===== src/rtl/psr2_and_driver_if.sv =====
// Signal bundle between the psr2 pulse driver and its stimulus/readout side.
// The driver uses the slave modport; the operand source and result sink use master.
interface psr2_and_driver_if;
    logic in_valid;
    logic in_ready;
    logic in_a;
    logic in_b;
    logic a_out;
    logic b_out;
    logic clk_out;
    logic gate_out;
    logic res_valid;
    logic res_bit;
    logic err_spurious;
    logic err_multi;

    modport slave (
        input  in_valid, in_a, in_b, gate_out,
        output in_ready, a_out, b_out, clk_out, res_valid, res_bit, err_spurious, err_multi
    );

    modport master (
        output in_valid, in_a, in_b, gate_out,
        input  in_ready, a_out, b_out, clk_out, res_valid, res_bit, err_spurious, err_multi
    );
endinterface


===== src/rtl/psr2_and_driver.sv =====
// RSFQ-protocol initiator for clocked psr2 AND cells: emits data pulses, a clock
// pulse after a setup gap, then captures the gate response and flags protocol errors.
module psr2_and_driver #(
    parameter int PULSE_W   = 2,
    parameter int SETUP_GAP = 4,
    parameter int RESP_WIN  = 32,
    parameter int HOLD_GAP  = 16,
    parameter int CNT_W     = 8
) (
    input  logic              clk,
    input  logic              rst,
    psr2_and_driver_if.slave  bus
);

    typedef enum logic [2:0] {
        IDLE  = 3'd0,
        DATA  = 3'd1,
        SETUP = 3'd2,
        CLK   = 3'd3,
        RESP  = 3'd4,
        GAP   = 3'd5
    } state_t;

    localparam logic [CNT_W-1:0] PULSE_LD = CNT_W'(PULSE_W - 1);
    localparam logic [CNT_W-1:0] SETUP_LD = CNT_W'(SETUP_GAP - 1);
    localparam logic [CNT_W-1:0] RESP_LD  = CNT_W'(RESP_WIN - 1);
    localparam logic [CNT_W-1:0] HOLD_LD  = CNT_W'(HOLD_GAP - 1);

    state_t           state, state_n;
    logic [CNT_W-1:0] timer, timer_n;
    logic             op_a, op_b, op_a_n, op_b_n;
    logic             hit, hit_n;
    logic             gate_q;
    logic             rise;
    logic             last;
    logic             spurious_set;
    logic             multi_set;
    logic             res_strobe;

    assign rise         = bus.gate_out & ~gate_q;
    assign last         = (timer == '0);
    assign spurious_set = rise && (state != RESP);
    assign multi_set    = rise && (state == RESP) && hit;
    assign res_strobe   = (state == RESP) && (state_n == GAP);

    // Timer counts down to zero in every timed state and is reloaded on each entry.
    always_comb begin
        state_n = state;
        timer_n = last ? timer : timer - CNT_W'(1);
        op_a_n  = op_a;
        op_b_n  = op_b;
        hit_n   = hit;
        case (state)
            IDLE: begin
                timer_n = '0;
                if (bus.in_valid && bus.in_ready) begin
                    state_n = DATA;
                    timer_n = PULSE_LD;
                    op_a_n  = bus.in_a;
                    op_b_n  = bus.in_b;
                    hit_n   = 1'b0;
                end
            end
            DATA: begin
                if (last) begin
                    state_n = SETUP;
                    timer_n = SETUP_LD;
                end
            end
            SETUP: begin
                if (last) begin
                    state_n = CLK;
                    timer_n = PULSE_LD;
                end
            end
            CLK: begin
                if (last) begin
                    state_n = RESP;
                    timer_n = RESP_LD;
                end
            end
            RESP: begin
                hit_n = hit | rise;
                if (last) begin
                    state_n = GAP;
                    timer_n = HOLD_LD;
                end
            end
            GAP: begin
                if (last) begin
                    state_n = IDLE;
                    timer_n = '0;
                end
            end
            default: begin
                state_n = IDLE;
                timer_n = '0;
            end
        endcase
    end

    // Outputs are registered from the next state so they line up with the state register.
    always_ff @(posedge clk) begin
        if (rst) begin
            state            <= IDLE;
            timer            <= '0;
            op_a             <= 1'b0;
            op_b             <= 1'b0;
            hit              <= 1'b0;
            gate_q           <= 1'b0;
            bus.in_ready     <= 1'b0;
            bus.a_out        <= 1'b0;
            bus.b_out        <= 1'b0;
            bus.clk_out      <= 1'b0;
            bus.res_valid    <= 1'b0;
            bus.res_bit      <= 1'b0;
            bus.err_spurious <= 1'b0;
            bus.err_multi    <= 1'b0;
        end else begin
            state            <= state_n;
            timer            <= timer_n;
            op_a             <= op_a_n;
            op_b             <= op_b_n;
            hit              <= hit_n;
            gate_q           <= bus.gate_out;
            bus.in_ready     <= (state_n == IDLE);
            bus.a_out        <= (state_n == DATA) && op_a_n;
            bus.b_out        <= (state_n == DATA) && op_b_n;
            bus.clk_out      <= (state_n == CLK);
            bus.res_valid    <= res_strobe;
            if (res_strobe) begin
                bus.res_bit  <= hit_n;
            end
            bus.err_spurious <= bus.err_spurious | spurious_set;
            bus.err_multi    <= bus.err_multi | multi_set;
        end
    end

endmodule

===== src/flat_wrapper.sv =====
// flat-port wrapper written by rule: the top's interface ports become plain ports
module psr2_and_driver_flat 
#(
    parameter int PULSE_W   = 2,
    parameter int SETUP_GAP = 4,
    parameter int RESP_WIN  = 32,
    parameter int HOLD_GAP  = 16,
    parameter int CNT_W     = 8
)
  (clk, rst, bus_in_valid, bus_in_a, bus_in_b, bus_gate_out, bus_in_ready, bus_a_out, bus_b_out, bus_clk_out, bus_res_valid, bus_res_bit, bus_err_spurious, bus_err_multi);
  psr2_and_driver_if bus_i ();
  input  logic clk;
  input  logic rst;
  input wire logic [$bits(bus_i.in_valid)-1:0] bus_in_valid;
  input wire logic [$bits(bus_i.in_a)-1:0] bus_in_a;
  input wire logic [$bits(bus_i.in_b)-1:0] bus_in_b;
  input wire logic [$bits(bus_i.gate_out)-1:0] bus_gate_out;
  output wire logic [$bits(bus_i.in_ready)-1:0] bus_in_ready;
  output wire logic [$bits(bus_i.a_out)-1:0] bus_a_out;
  output wire logic [$bits(bus_i.b_out)-1:0] bus_b_out;
  output wire logic [$bits(bus_i.clk_out)-1:0] bus_clk_out;
  output wire logic [$bits(bus_i.res_valid)-1:0] bus_res_valid;
  output wire logic [$bits(bus_i.res_bit)-1:0] bus_res_bit;
  output wire logic [$bits(bus_i.err_spurious)-1:0] bus_err_spurious;
  output wire logic [$bits(bus_i.err_multi)-1:0] bus_err_multi;
  assign bus_i.in_valid = bus_in_valid;
  assign bus_i.in_a = bus_in_a;
  assign bus_i.in_b = bus_in_b;
  assign bus_i.gate_out = bus_gate_out;
  assign bus_in_ready = bus_i.in_ready;
  assign bus_a_out = bus_i.a_out;
  assign bus_b_out = bus_i.b_out;
  assign bus_clk_out = bus_i.clk_out;
  assign bus_res_valid = bus_i.res_valid;
  assign bus_res_bit = bus_i.res_bit;
  assign bus_err_spurious = bus_i.err_spurious;
  assign bus_err_multi = bus_i.err_multi;
  psr2_and_driver #(.PULSE_W(PULSE_W), .SETUP_GAP(SETUP_GAP), .RESP_WIN(RESP_WIN), .HOLD_GAP(HOLD_GAP), .CNT_W(CNT_W)) u_core (.clk(clk), .rst(rst), .bus(bus_i));
endmodule

===== config.mk =====
export PLATFORM = asap7
export DESIGN_NAME = psr2_and_driver_flat
export DESIGN_NICKNAME = d
export VERILOG_FILES = /design/src/rtl/psr2_and_driver_if.sv /design/src/rtl/psr2_and_driver.sv /design/src/flat_wrapper.sv
export SDC_FILE = /design/constraint.sdc
export NUM_CORES = 1
export LEC_CHECK = 0
export ABC_AREA = 0
export ABC_CLOCK_PERIOD_IN_PS = 230
export BUFFER_PORTS_ARGS = -buffer_cell BUFx3_ASAP7_75t_R
export CAP_MARGIN = 20
export CORE_UTILIZATION = 50
export CORNER = TC
export CTS_BUF_LIST = BUFx4_ASAP7_75t_R BUFx8_ASAP7_75t_R BUFx16f_ASAP7_75t_R
export DETAILED_ROUTE_END_ITERATION = 8
export GPL_TIMING_DRIVEN = 0
export HOLD_SLACK_MARGIN = 6.0
export PLACE_DENSITY = 0.72
export SYNTH_ARGS = -nofsm -noshare
export SYNTH_HDL_FRONTEND = slang
export SYNTH_SLANG_ARGS = --single-unit

===== constraint.sdc =====
# times in ps, capacitances in fF
create_clock -name clk -period 230 [get_ports clk]
set_input_delay 34.5 -clock clk [delete_from_list [all_inputs] [get_ports clk]]
set_output_delay 34.5 -clock clk [all_outputs]
set_load 2 [all_outputs]

# After elaboration in Yosys (flattened, before gate mapping)
# Cells that the tools add are included.
dict set report totals {
  regBits 23
  inputBits 6
  wordCells 59
}
dict set report classes {
  addsub 1
  n_eq_ne 9
  n_mux 20
  n_bitwise 5
  n_reduce_logical 10
}
# cell count
set ops {}
lappend ops {{8-bit case mux with 6 select lines} 1}
lappend ops {{8-bit two-way mux} 5}
lappend ops {{3-bit two-way mux} 6}
lappend ops {{3-bit case mux with 6 select lines} 1}
lappend ops {{3-bit by 2-bit equality test with 1-bit output, second input constant} 3}
lappend ops {{3-bit equality test, second input constant} 3}
lappend ops {{8-bit zero test} 1}
lappend ops {{8-bit by 1-bit subtractor with 8-bit output, second input constant} 1}
lappend ops {{1-bit logical AND} 7}
lappend ops {{3-bit by 1-bit equality test with 1-bit output, second input constant} 2}
lappend ops {{3-bit zero test} 2}
lappend ops {{1-bit two-way mux} 6}
lappend ops {{3-bit inequality test, second input constant} 1}
lappend ops {{1-bit OR} 3}
lappend ops {{1-bit case mux with 2 select lines} 1}
lappend ops {{1-bit AND} 1}
lappend ops {{1-bit NOT} 1}

# Depth between registers and ports, before layout
# Gate-level depths: netlist of run 1.
dict set report logic_depth {
  depth_word 5
  mapped_depth 5
}

# Worst setup path before layout of run 1
# No wires, ideal clock.
dict set report synth_path {
  path_type {reg2reg}
  start {register u_core.timer[4]}
  end {register u_core.state[1]}
  setup_ps 20.2
  arrival_time_ps 201.7
  t_required_ps 209.8
  setup_slack_ps 8.0
  path_stages_with_launch 6
  path_buffers 1
  cell_sequence {DFFHQNx1 > AND4x1 > BUFx6f > AND3x2 > XNOR2x1 > AND3x2}
}
dict set report synth_between {
  elab_chain_cells 3
  elab_cells_between_ends 7
  classes_between {mux: 6; reduce/logical: 1}
}
# item line_no
set synth_rtl {}
lappend synth_rtl {{from (decl)} psr2_and_driver.sv:30} ;# logic [CNT_W-1:0] timer, timer_n;
lappend synth_rtl {{from (signal assigned)} psr2_and_driver.sv:121} ;# timer <= timer_n;
lappend synth_rtl {{8-bit zero test (*)} psr2_and_driver.sv:41} ;# assign last = (timer == '0);
lappend synth_rtl {{3-bit two-way mux, on equally long branches} --}
lappend synth_rtl {{3-bit case mux with 6 select lines (*)} psr2_and_driver.sv:53} ;# case (state)
lappend synth_rtl {{to (signal assigned)} psr2_and_driver.sv:120} ;# state <= state_n;
lappend synth_rtl {{to (decl)} psr2_and_driver.sv:29} ;# state_t state, state_n;
# Mark *: on every way between the ends. The rest lies on a longest branch, timed or not.
# A chain may end at the register's enable or synchronous reset.

# Final worst setup path of run 1
dict set report layout_path {
  start {register u_core.timer[6]}
  end {register u_core.state[1]}
}
# Same word-level chain as after synthesis.

==> impl_metrics.csv, run 1 <==
group,metric,value,unit
status,outcome,"complete, no violations",
clocking,cts_root_buffer,"BUFx4",
cells_and_area,reg.largest.list,"u_core.timer: 8 flops, u_core.state: 3 flops",
critical_path,start_kind,"flop",
timing,rsz0062_at_grt,"false",
timing,post-route-period-util,0.963,
floorplan,die_w,7.67,um
floorplan,rows,20,
cells_and_area,largest_reg_flops,8,
clocking,h-tree-depth,1,
synth,ys_warn_count,1,
synth,syn_area_per_cell,0.142,um2
placement,gp_congestion,0.489,
critical_path,crit_required,272,ps
synth,ys_types,30,
cells_and_area,nets,141,
placement,post-place-ws,-4.48,ps
clocking,clkTransAtPathRegs,26,ps
synth,synth_top_area_cell,"DFFHQNx1",
cells_and_area,final_cell_mix,"DFFHQNx1, BUFx3, OA21x2",
floorplan,core_area,30.3,um2
clocking,cts.sinks,23,
drt,wl_m4,14,um
clocking,cts_buffers,3,
clocking,clk_path_buf_depth,2,
cells_and_area,fin_util,0.629,
floorplan,initial_core_util,0.530,
drt,highest_layer,"M5",
critical_path,path_class,"reg -> reg",
power_and_ir_drop,leakage,18.1,nW
job,maxCapViolCount,0,
drt,vias,1026,
timing,setup_viol,0,
floorplan,pin_count,14,
grt,grt_pass1_wl,423,um
power_and_ir_drop,peakVddDrop,0.0157,V
cells_and_area,final_common_cell,"DFFHQNx1",
grt,grt.total_usage,0.0552,
timing,finalHoldViolCount,0,
timing,setup_slack,8.46,ps
drt,ant_nets,0,
critical_path,cp_data_arrival_time,264,ps
synth,synthTopCellsByArea,"DFFHQNx1, OA21x2, AOI21x1",
drt,avgViaCountPerCell,5.90,
clocking,tritoncts,"done",
synth,netlist_area,16.1,um2
placement,place_hpwl,188,um
power_and_ir_drop,power.density,31300,nW/um2
synth,yosysSeqAreaShare,0.417,
timing,drv_slew,0,
critical_path,cp-end-kind,"flop",
drt,dr.pass1.iters,2,
timing,max_freq,4.51,GHz
timing,fin_worst_skew,2.75,ps
timing,max_slew_margin,0.815,
synth,syn-instance-count,113,
synth,synth_seq_cells,23,
timing,tns,0,ps
hold_path,hp-class,"in -> reg",
timing,tightest_slew,59.2,ps
synth,synth_fp_nets,119,
timing,layout_min_cycle_time,222,ps
grt,grt_max_degree,14,
floorplan,die_height,7.67,um
clocking,insertion_delay,53,ps
critical_path,path_max_fanout,8,
drt,wl,248,um
power_and_ir_drop,power,0.596,mW
floorplan,die_area,58.8,um2
grt,grt-ovfl-total,0,
clocking,ctsResizeCount,0,
drt,route.m3.wl,119,um
cells_and_area,largest_register,"u_core.timer",
timing,holdWs,6.74,ps
cells_and_area,synthToLayoutAreaGrowth,18.7,%
cells_and_area,drive_gt1_frac,0.448,
drt,drt_iter0_drc,27,
drt,drc,0,
cells_and_area,n_antenna_cell,0,
grt,first_global_vias,998,
placement,io_buffers,13,
drt,wl_per_cell,1.43,um
drt,m2_length,104,um
synth,synth_top_area_share,0.417,
[power breakdown]
group | total [mW] | switching, mW | internal, mW
clock network | 0.0614 | 0.0365 | 0.0249
registers | 0.183 | 0.0177 | 0.165
logic | 0.352 | 0.175 | 0.176
total | 0.596 | 0.229 | 0.367
[logic make-up (layout without fill, tap and decap cells)]
kind of cell,count (synthesis),in the layout,share of synthesized area
buffers and inverters,17,38,0.0780
AO/OA/AOI/OAI,34,34,0.240
flip-flops,23,23,0.417
AND/OR/NAND/NOR,35,35,0.223
XOR/XNOR,4,4,0.0408
[metrics by stage]
step / cell area, um2 / instances
after global placement: 18.4 / 166
after global routing: 19.1 / 174
after detailed placement: 18.4 / 166
final: 19.1 / 174
after floorplan: 16.1 / 113
after CTS: 19.0 / 173
[Yosys cell counts]
| cell type | n |
|---|---|
| AND2x2 | 5 |
| AND3x1 | 9 |
| AND3x2 | 2 |
| AND4x1 | 1 |
| AND4x2 | 1 |
| AND5x1 | 1 |
| AND5x2 | 1 |
| AO21x1 | 5 |
| AO32x1 | 1 |
| AOI211x1 | 4 |
| AOI21x1 | 8 |
| BUFx3 | 1 |
| BUFx5 | 1 |
| BUFx6f | 3 |
| DFFHQNx1 | 23 |
| INVx1 | 9 |
| INVx2 | 2 |
| INVx5 | 1 |
| NAND2x1 | 5 |
| NAND2x2 | 1 |
| NAND3x1 | 2 |
| NOR2x1 | 3 |
| OA211x2 | 3 |
| OA21x2 | 13 |
| OR2x2 | 2 |
| OR3x1 | 1 |
| OR4x1 | 1 |
| XNOR2x1 | 1 |
| XNOR2x2 | 2 |
| XOR2x2 | 1 |
[worst paths after layout]
| check | start | endpoint | slack (ps) | depth (start not counted) |
|---|---|---|---|---|
| setup / recovery | u_core.timer[6] | u_core.state[1] | 8 | 5 |
| hold / removal | bus_in_a | u_core.op_a | 7 | 3 |
| setup reg to reg | u_core.timer[6] | u_core.state[1] | 8 | 5 |
| hold reg to reg | u_core.hit | u_core.hit | 65 | 1 |
[worst max-delay path, stage by stage (launching register included)]
cell and delay (ps):
DFFHQNx1 66, AND4x1 38, BUFx6f 23, AND3x2 32
XNOR2x1 22, AND3x2 28
[layout make-up]
cell class,instances,area [um2]
well taps,40,1.17
multi-input cells,73,8.11
repair buffers,17,1.47
plain buffers,5,0.642
fillers,159,11.3
inverters,12,0.612
flip-flops and latches,23,6.71
clock inverters,1,0.0583
clock buffers,3,0.306
[what timing repair did]
action	CTS	global route
endpoints found under the hold margin	1	0
hold buffers	1	0
setup buffers	2	1
setup endpoints to repair	2	1
[routing by layer]
layer  GRT usage  vias to the layer above
M4        0.0177                       12
M1             -                      431
M6             0                        0
M2         0.129                      545
M7             0                        -
M3         0.105                       38
M5        0.0180                        0
Note: power is estimated with default switching activity, not from simulation.
==> run 2, diff against run 1 <==
--- a/config.mk
+++ b/config.mk
@@ -15,7 +15,7 @@
 export DETAILED_ROUTE_END_ITERATION = 8
 export GPL_TIMING_DRIVEN = 0
 export HOLD_SLACK_MARGIN = 6.0
-export PLACE_DENSITY = 0.72
+export PLACE_DENSITY_LB_ADDON = 0.2
 export SYNTH_ARGS = -nofsm -noshare
 export SYNTH_HDL_FRONTEND = slang
 export SYNTH_SLANG_ARGS = --single-unit
==> impl_metrics.csv, run 2 (synthesis gave the netlist of run 1 again) <==
group,metric,value,unit
status,outcome,"complete, no violations",
floorplan,die_area,58.8,um2
timing,tightest_slew,61.6,ps
cells_and_area,multi_input_area,8.16,um2
cells_and_area,seq_area,6.71,um2
drt,wl,262,um
drt,wl_m4,15,um
timing,post-route-period-util,0.966,
job,maxCapViolCount,0,
critical_path,crit_required,274,ps
floorplan,pin_count,14,
timing,rsz0062_at_grt,"false",
timing,max_slew_margin,0.807,
power_and_ir_drop,p_seq_frac,0.300,
power_and_ir_drop,p_sw,0.234,mW
timing,drv_slew,0,
cells_and_area,reg.largest.list,"u_core.timer: 8 flops, u_core.state: 3 flops",
power_and_ir_drop,p_comb_frac,0.592,
clocking,tritoncts,"done",
cells_and_area,nFillCells,170,
grt,grt_pass1_wl,438,um
drt,m2_length,103,um
power_and_ir_drop,power,0.616,mW
drt,drt_iter0_drc,27,
clocking,clk_path_buf_depth,2,
clocking,cts_root_buffer,"BUFx4",
critical_path,path_class,"reg -> reg",
power_and_ir_drop,power.density,32000,nW/um2
power_and_ir_drop,swShare,0.380,
floorplan,rows,20,
timing,layout_min_cycle_time,222,ps
power_and_ir_drop,peakVddDrop,0.0177,V
power_and_ir_drop,leakage,18.4,nW
drt,ant_nets,0,
drt,dr.pass1.iters,2,
cells_and_area,largest_reg_flops,8,
critical_path,cp_data_arrival_time,266,ps
clocking,insertion_delay,53,ps
placement,place_hpwl,191,um
power_and_ir_drop,internal-power,0.382,mW
floorplan,core_area,30.3,um2
grt,grt.total_usage,0.0586,
hold_path,hp-class,"in -> reg",
cells_and_area,synthToLayoutAreaGrowth,19.9,%
clocking,cts_buffers,3,
cells_and_area,largest_register,"u_core.timer",
floorplan,die_w,7.67,um
placement,gp_congestion,0.474,
timing,setup_viol,0,
cells_and_area,final_cell_mix,"DFFHQNx1, BUFx3, OA21x2",
timing,finalHoldViolCount,0,
floorplan,initial_core_util,0.530,
critical_path,cp-end-kind,"flop",
cells_and_area,nets,142,
cells_and_area,n_antenna_cell,0,
clocking,cts.sinks,23,
timing,fin_worst_skew,2.93,ps
clocking,clkTransAtPathRegs,25,ps
critical_path,start_kind,"flop",
cells_and_area,final_common_cell,"DFFHQNx1",
drt,drc,0,
timing,max_freq,4.50,GHz
drt,route.m3.wl,131,um
clocking,h-tree-depth,1,
cells_and_area,drive_gt1_frac,0.452,
grt,grt-ovfl-total,0,
grt,first_global_vias,1044,
drt,vias,1057,
drt,wl_per_cell,1.50,um
floorplan,die_height,7.67,um
power_and_ir_drop,power_frac_clock,0.108,
grt,grt_max_degree,13,
placement,io_buffers,13,
drt,avgViaCountPerCell,6.04,
cells_and_area,fin_util,0.635,
critical_path,path_max_fanout,8,
==> run 2: changes by cell type in the layout (fill, tap and decap cells not counted), sizes merged <==
cell,before,now
INV,13,12
BUF,25,27
==> run 2: power by group through the flow <==
stage          registers (mW)  clock network [mW]  logic [mW]
5_1_grt                 0.186              0.0707       0.378
4_1_cts                 0.186              0.0673       0.347
3_3_place_gp            0.193                   0       0.334
6_report                0.185              0.0667       0.364
2_1_floorplan           0.191                   0       0.302
3_5_place_dp            0.194                   0       0.339
==> run 2: worst max-delay path: stages (launching register included) <==
cell      delay (ps)
DFFHQNx1          67
AND4x1            38
BUFx6f            23
AND3x2            33
XNOR2x1           22
AND3x2            28
==> run 2: repair_timing <==
action,in CTS,in global routing
endpoints found under the setup margin,2,3
hold endpoints to repair,1,0
hold buffers,1,0
setup buffers,1,3
resized for setup,0,1
pin swaps,0,1
==> run 2: layout make-up <==
type	instances	share of cell area
sequential	23	0.348
timing repair buffer	18	0.0810
buffer	5	0.0333
tap	40	0.0606
multi-input combinational	73	0.424
clock buffer	4	0.0212
inverter	12	0.0318
==> run 2: path summary, 6_finish.rpt <==
check,slack [ps],startpoint,cells past startpoint,end
worst max-delay path,8,u_core.timer[6],5,u_core.state[1]
worst min register to register,64,u_core.hit,1,u_core.hit
worst max register to register,8,u_core.timer[6],5,u_core.state[1]
worst min-delay path,7,bus_in_b,3,u_core.op_b
==> run 2: per-stage QoR <==
stage | area (um2) | hold slack [ps] | setup WS [ps] | cells | TNS, ps
after floorplan | 16.1 | 40.5 | 8.04 | 113 | 0
after global placement | 18.4 | 57.4 | -3.15 | 166 | -6.17
after detailed placement | 18.4 | 58.3 | -4.54 | 166 | -8.59
after CTS | 18.9 | 6.63 | 2.90 | 172 | 0
after global routing | 19.3 | 6.57 | 3.41 | 175 | 0
final | 19.3 | 6.79 | 7.72 | 175 | 0
==> run 2: layer usage <==
layer  share of wire  up-vias  global-route usage
M7                 0        -                   0
M6                 0        0                   0
M5             0.042        0              0.0274
M4             0.057       12              0.0219
M3              0.50       36               0.112
M2              0.39      576               0.126
M1                 -      433                   -
==> run 3, diff against run 2 <==
==> constraint.sdc (replaced) <==
# times in ps, capacitances in fF
create_clock -name clk -period 230 [get_ports clk]
set_input_delay 46 -clock clk [delete_from_list [all_inputs] [get_ports clk]]
set_output_delay 46 -clock clk [all_outputs]
set_load 2 [all_outputs]
==> impl_metrics.csv, run 3 (synthesis gave the netlist of run 1 again) <==
group,metric,value,unit
status,outcome,"complete, no violations",
cells_and_area,final_cell_mix,"DFFHQNx1, BUFx3, OA21x2",
grt,grt_pass1_wl,436,um
critical_path,cp_data_arrival_time,267,ps
placement,gp_congestion,0.474,
hold_path,hold_depth,2,
cells_and_area,nets,141,
power_and_ir_drop,power.density,32100,nW/um2
timing,drv_slew,0,
timing,rsz0062_at_grt,"false",
floorplan,die_w,7.67,um
clocking,cts_root_buffer,"BUFx4",
hold_path,min_from,"bus_gate_out",
critical_path,r2r_start,"u_core.timer[6]",
timing,max_slew_margin,0.809,
clocking,tritoncts,"done",
floorplan,die_area,58.8,um2
floorplan,rows,20,
cells_and_area,nFillCells,169,
clocking,clk_path_buf_depth,2,
timing,post-route-period-util,0.969,
cells_and_area,drive_gt1_frac,0.448,
cells_and_area,final_common_cell,"DFFHQNx1",
timing,finalHoldViolCount,0,
floorplan,core_area,30.3,um2
power_and_ir_drop,power,0.615,mW
grt,grt-ovfl-total,0,
grt,grt.total_usage,0.0583,
timing,layout_min_cycle_time,223,ps
placement,io_buffers,13,
critical_path,rr_worst_depth,5,
critical_path,reg2reg_slack,7,ps
clocking,cts_buffers,3,
power_and_ir_drop,peakVddDrop,0.0177,V
cells_and_area,largest_reg_flops,8,
job,maxCapViolCount,0,
drt,m2_length,103,um
timing,setup_viol,0,
cells_and_area,reg.largest.list,"u_core.timer: 8 flops, u_core.state: 3 flops",
drt,drt_iter0_drc,25,
clocking,insertion_delay,53,ps
drt,dr.pass1.iters,2,
clocking,clkTransAtPathRegs,24,ps
drt,drc,0,
critical_path,crit_required,274,ps
drt,wl_m4,16,um
cells_and_area,largest_register,"u_core.timer",
clocking,cts.sinks,23,
critical_path,cp-end-kind,"flop",
cells_and_area,fin_util,0.633,
cells_and_area,synthToLayoutAreaGrowth,19.4,%
clocking,h-tree-depth,1,
timing,max_freq,4.49,GHz
critical_path,path_class,"reg -> reg",
drt,wl_per_cell,1.49,um
cells_and_area,n_antenna_cell,0,
grt,first_global_vias,1040,
hold_path,min_to,"u_core.gate_q",
drt,avgViaCountPerCell,6.01,
floorplan,pin_count,14,
drt,route.m3.wl,128,um
drt,wl,260,um
critical_path,start_kind,"flop",
cells_and_area,seq_area,6.71,um2
floorplan,die_height,7.67,um
timing,holdWs,9.78,ps
cells_and_area,multi_input_area,8.16,um2
placement,place_hpwl,191,um
critical_path,path_max_fanout,8,
drt,highest_layer,"M5",
drt,ant_nets,0,
timing,tightest_slew,61.0,ps
timing,fin_worst_skew,2.78,ps
hold_path,hp-class,"in -> reg",
drt,vias,1045,
grt,grt_max_degree,13,
power_and_ir_drop,leakage,18.3,nW
timing,tns,0,ps
floorplan,initial_core_util,0.530,
critical_path,r2r-end,"u_core.state[1]",
[run 3: cell types whose count changed in the layout (fill, tap and decap cells not counted), sizes merged]
cell / previous run / this run
BUF: 27 / 26
[run 3: how the worst max path moves through the flow]
stage	end	slack (ps)	from	cells after the start
5_1_grt	u_core.state[1]	3	u_core.timer[6]	5
3_5_place_dp	u_core.timer[3]	-5	u_core.timer[0]	5
4_1_cts	u_core.timer[3]	3	u_core.timer[1]	5
3_3_place_gp	u_core.timer[3]	-3	u_core.timer[0]	5
2_1_floorplan	u_core.state[1]	8	u_core.timer[4]	5
6_report	u_core.state[1]	7	u_core.timer[6]	5
[run 3: power breakdown]
group / internal [mW] / leakage (nW) / switching [mW]
clock network: 0.0314 / 0.477 / 0.0352
logic: 0.185 / 12.8 / 0.179
registers: 0.165 / 5.09 / 0.0195
total: 0.381 / 18.4 / 0.234
[run 3: area by class of cell]
cell class | count | area share
buffer | 5 | 0.0334
clock buffer | 4 | 0.0213
inverter | 12 | 0.0319
multi-input combinational | 73 | 0.426
sequential | 23 | 0.350
tap | 40 | 0.0608
timing repair buffer | 17 | 0.0775
[run 3: what timing repair did]
item	CTS	global route
gates resized for setup	0	1
setup buffers	1	3
pin swaps	0	1
hold buffers	0	0
setup endpoints to repair	2	3
[run 3: critical path: stages, from the launching register on]
cell and delay [ps]:
DFFHQNx1 67, AND4x1 38, BUFx6f 23, AND3x2 33, XNOR2x1 22, AND3x2 28
[run 3: metal layers]
| layer | global-route usage | vias up |
|---|---|---|
| M4 | 0.0226 | 12 |
| M2 | 0.126 | 561 |
| M1 | - | 431 |
| M6 | 0 | 0 |
| M5 | 0.0274 | 0 |
| M3 | 0.111 | 41 |
| M7 | 0 | - |
[run 3: through the flow]
stage	worst slack, ps	instance area, um2	instances
5_1_grt	3.41	19.2	174
6_report	7.22	19.2	174
3_5_place_dp	-4.54	18.4	166
3_3_place_gp	-3.15	18.4	166
4_1_cts	2.90	18.9	171
2_1_floorplan	8.04	16.1	113
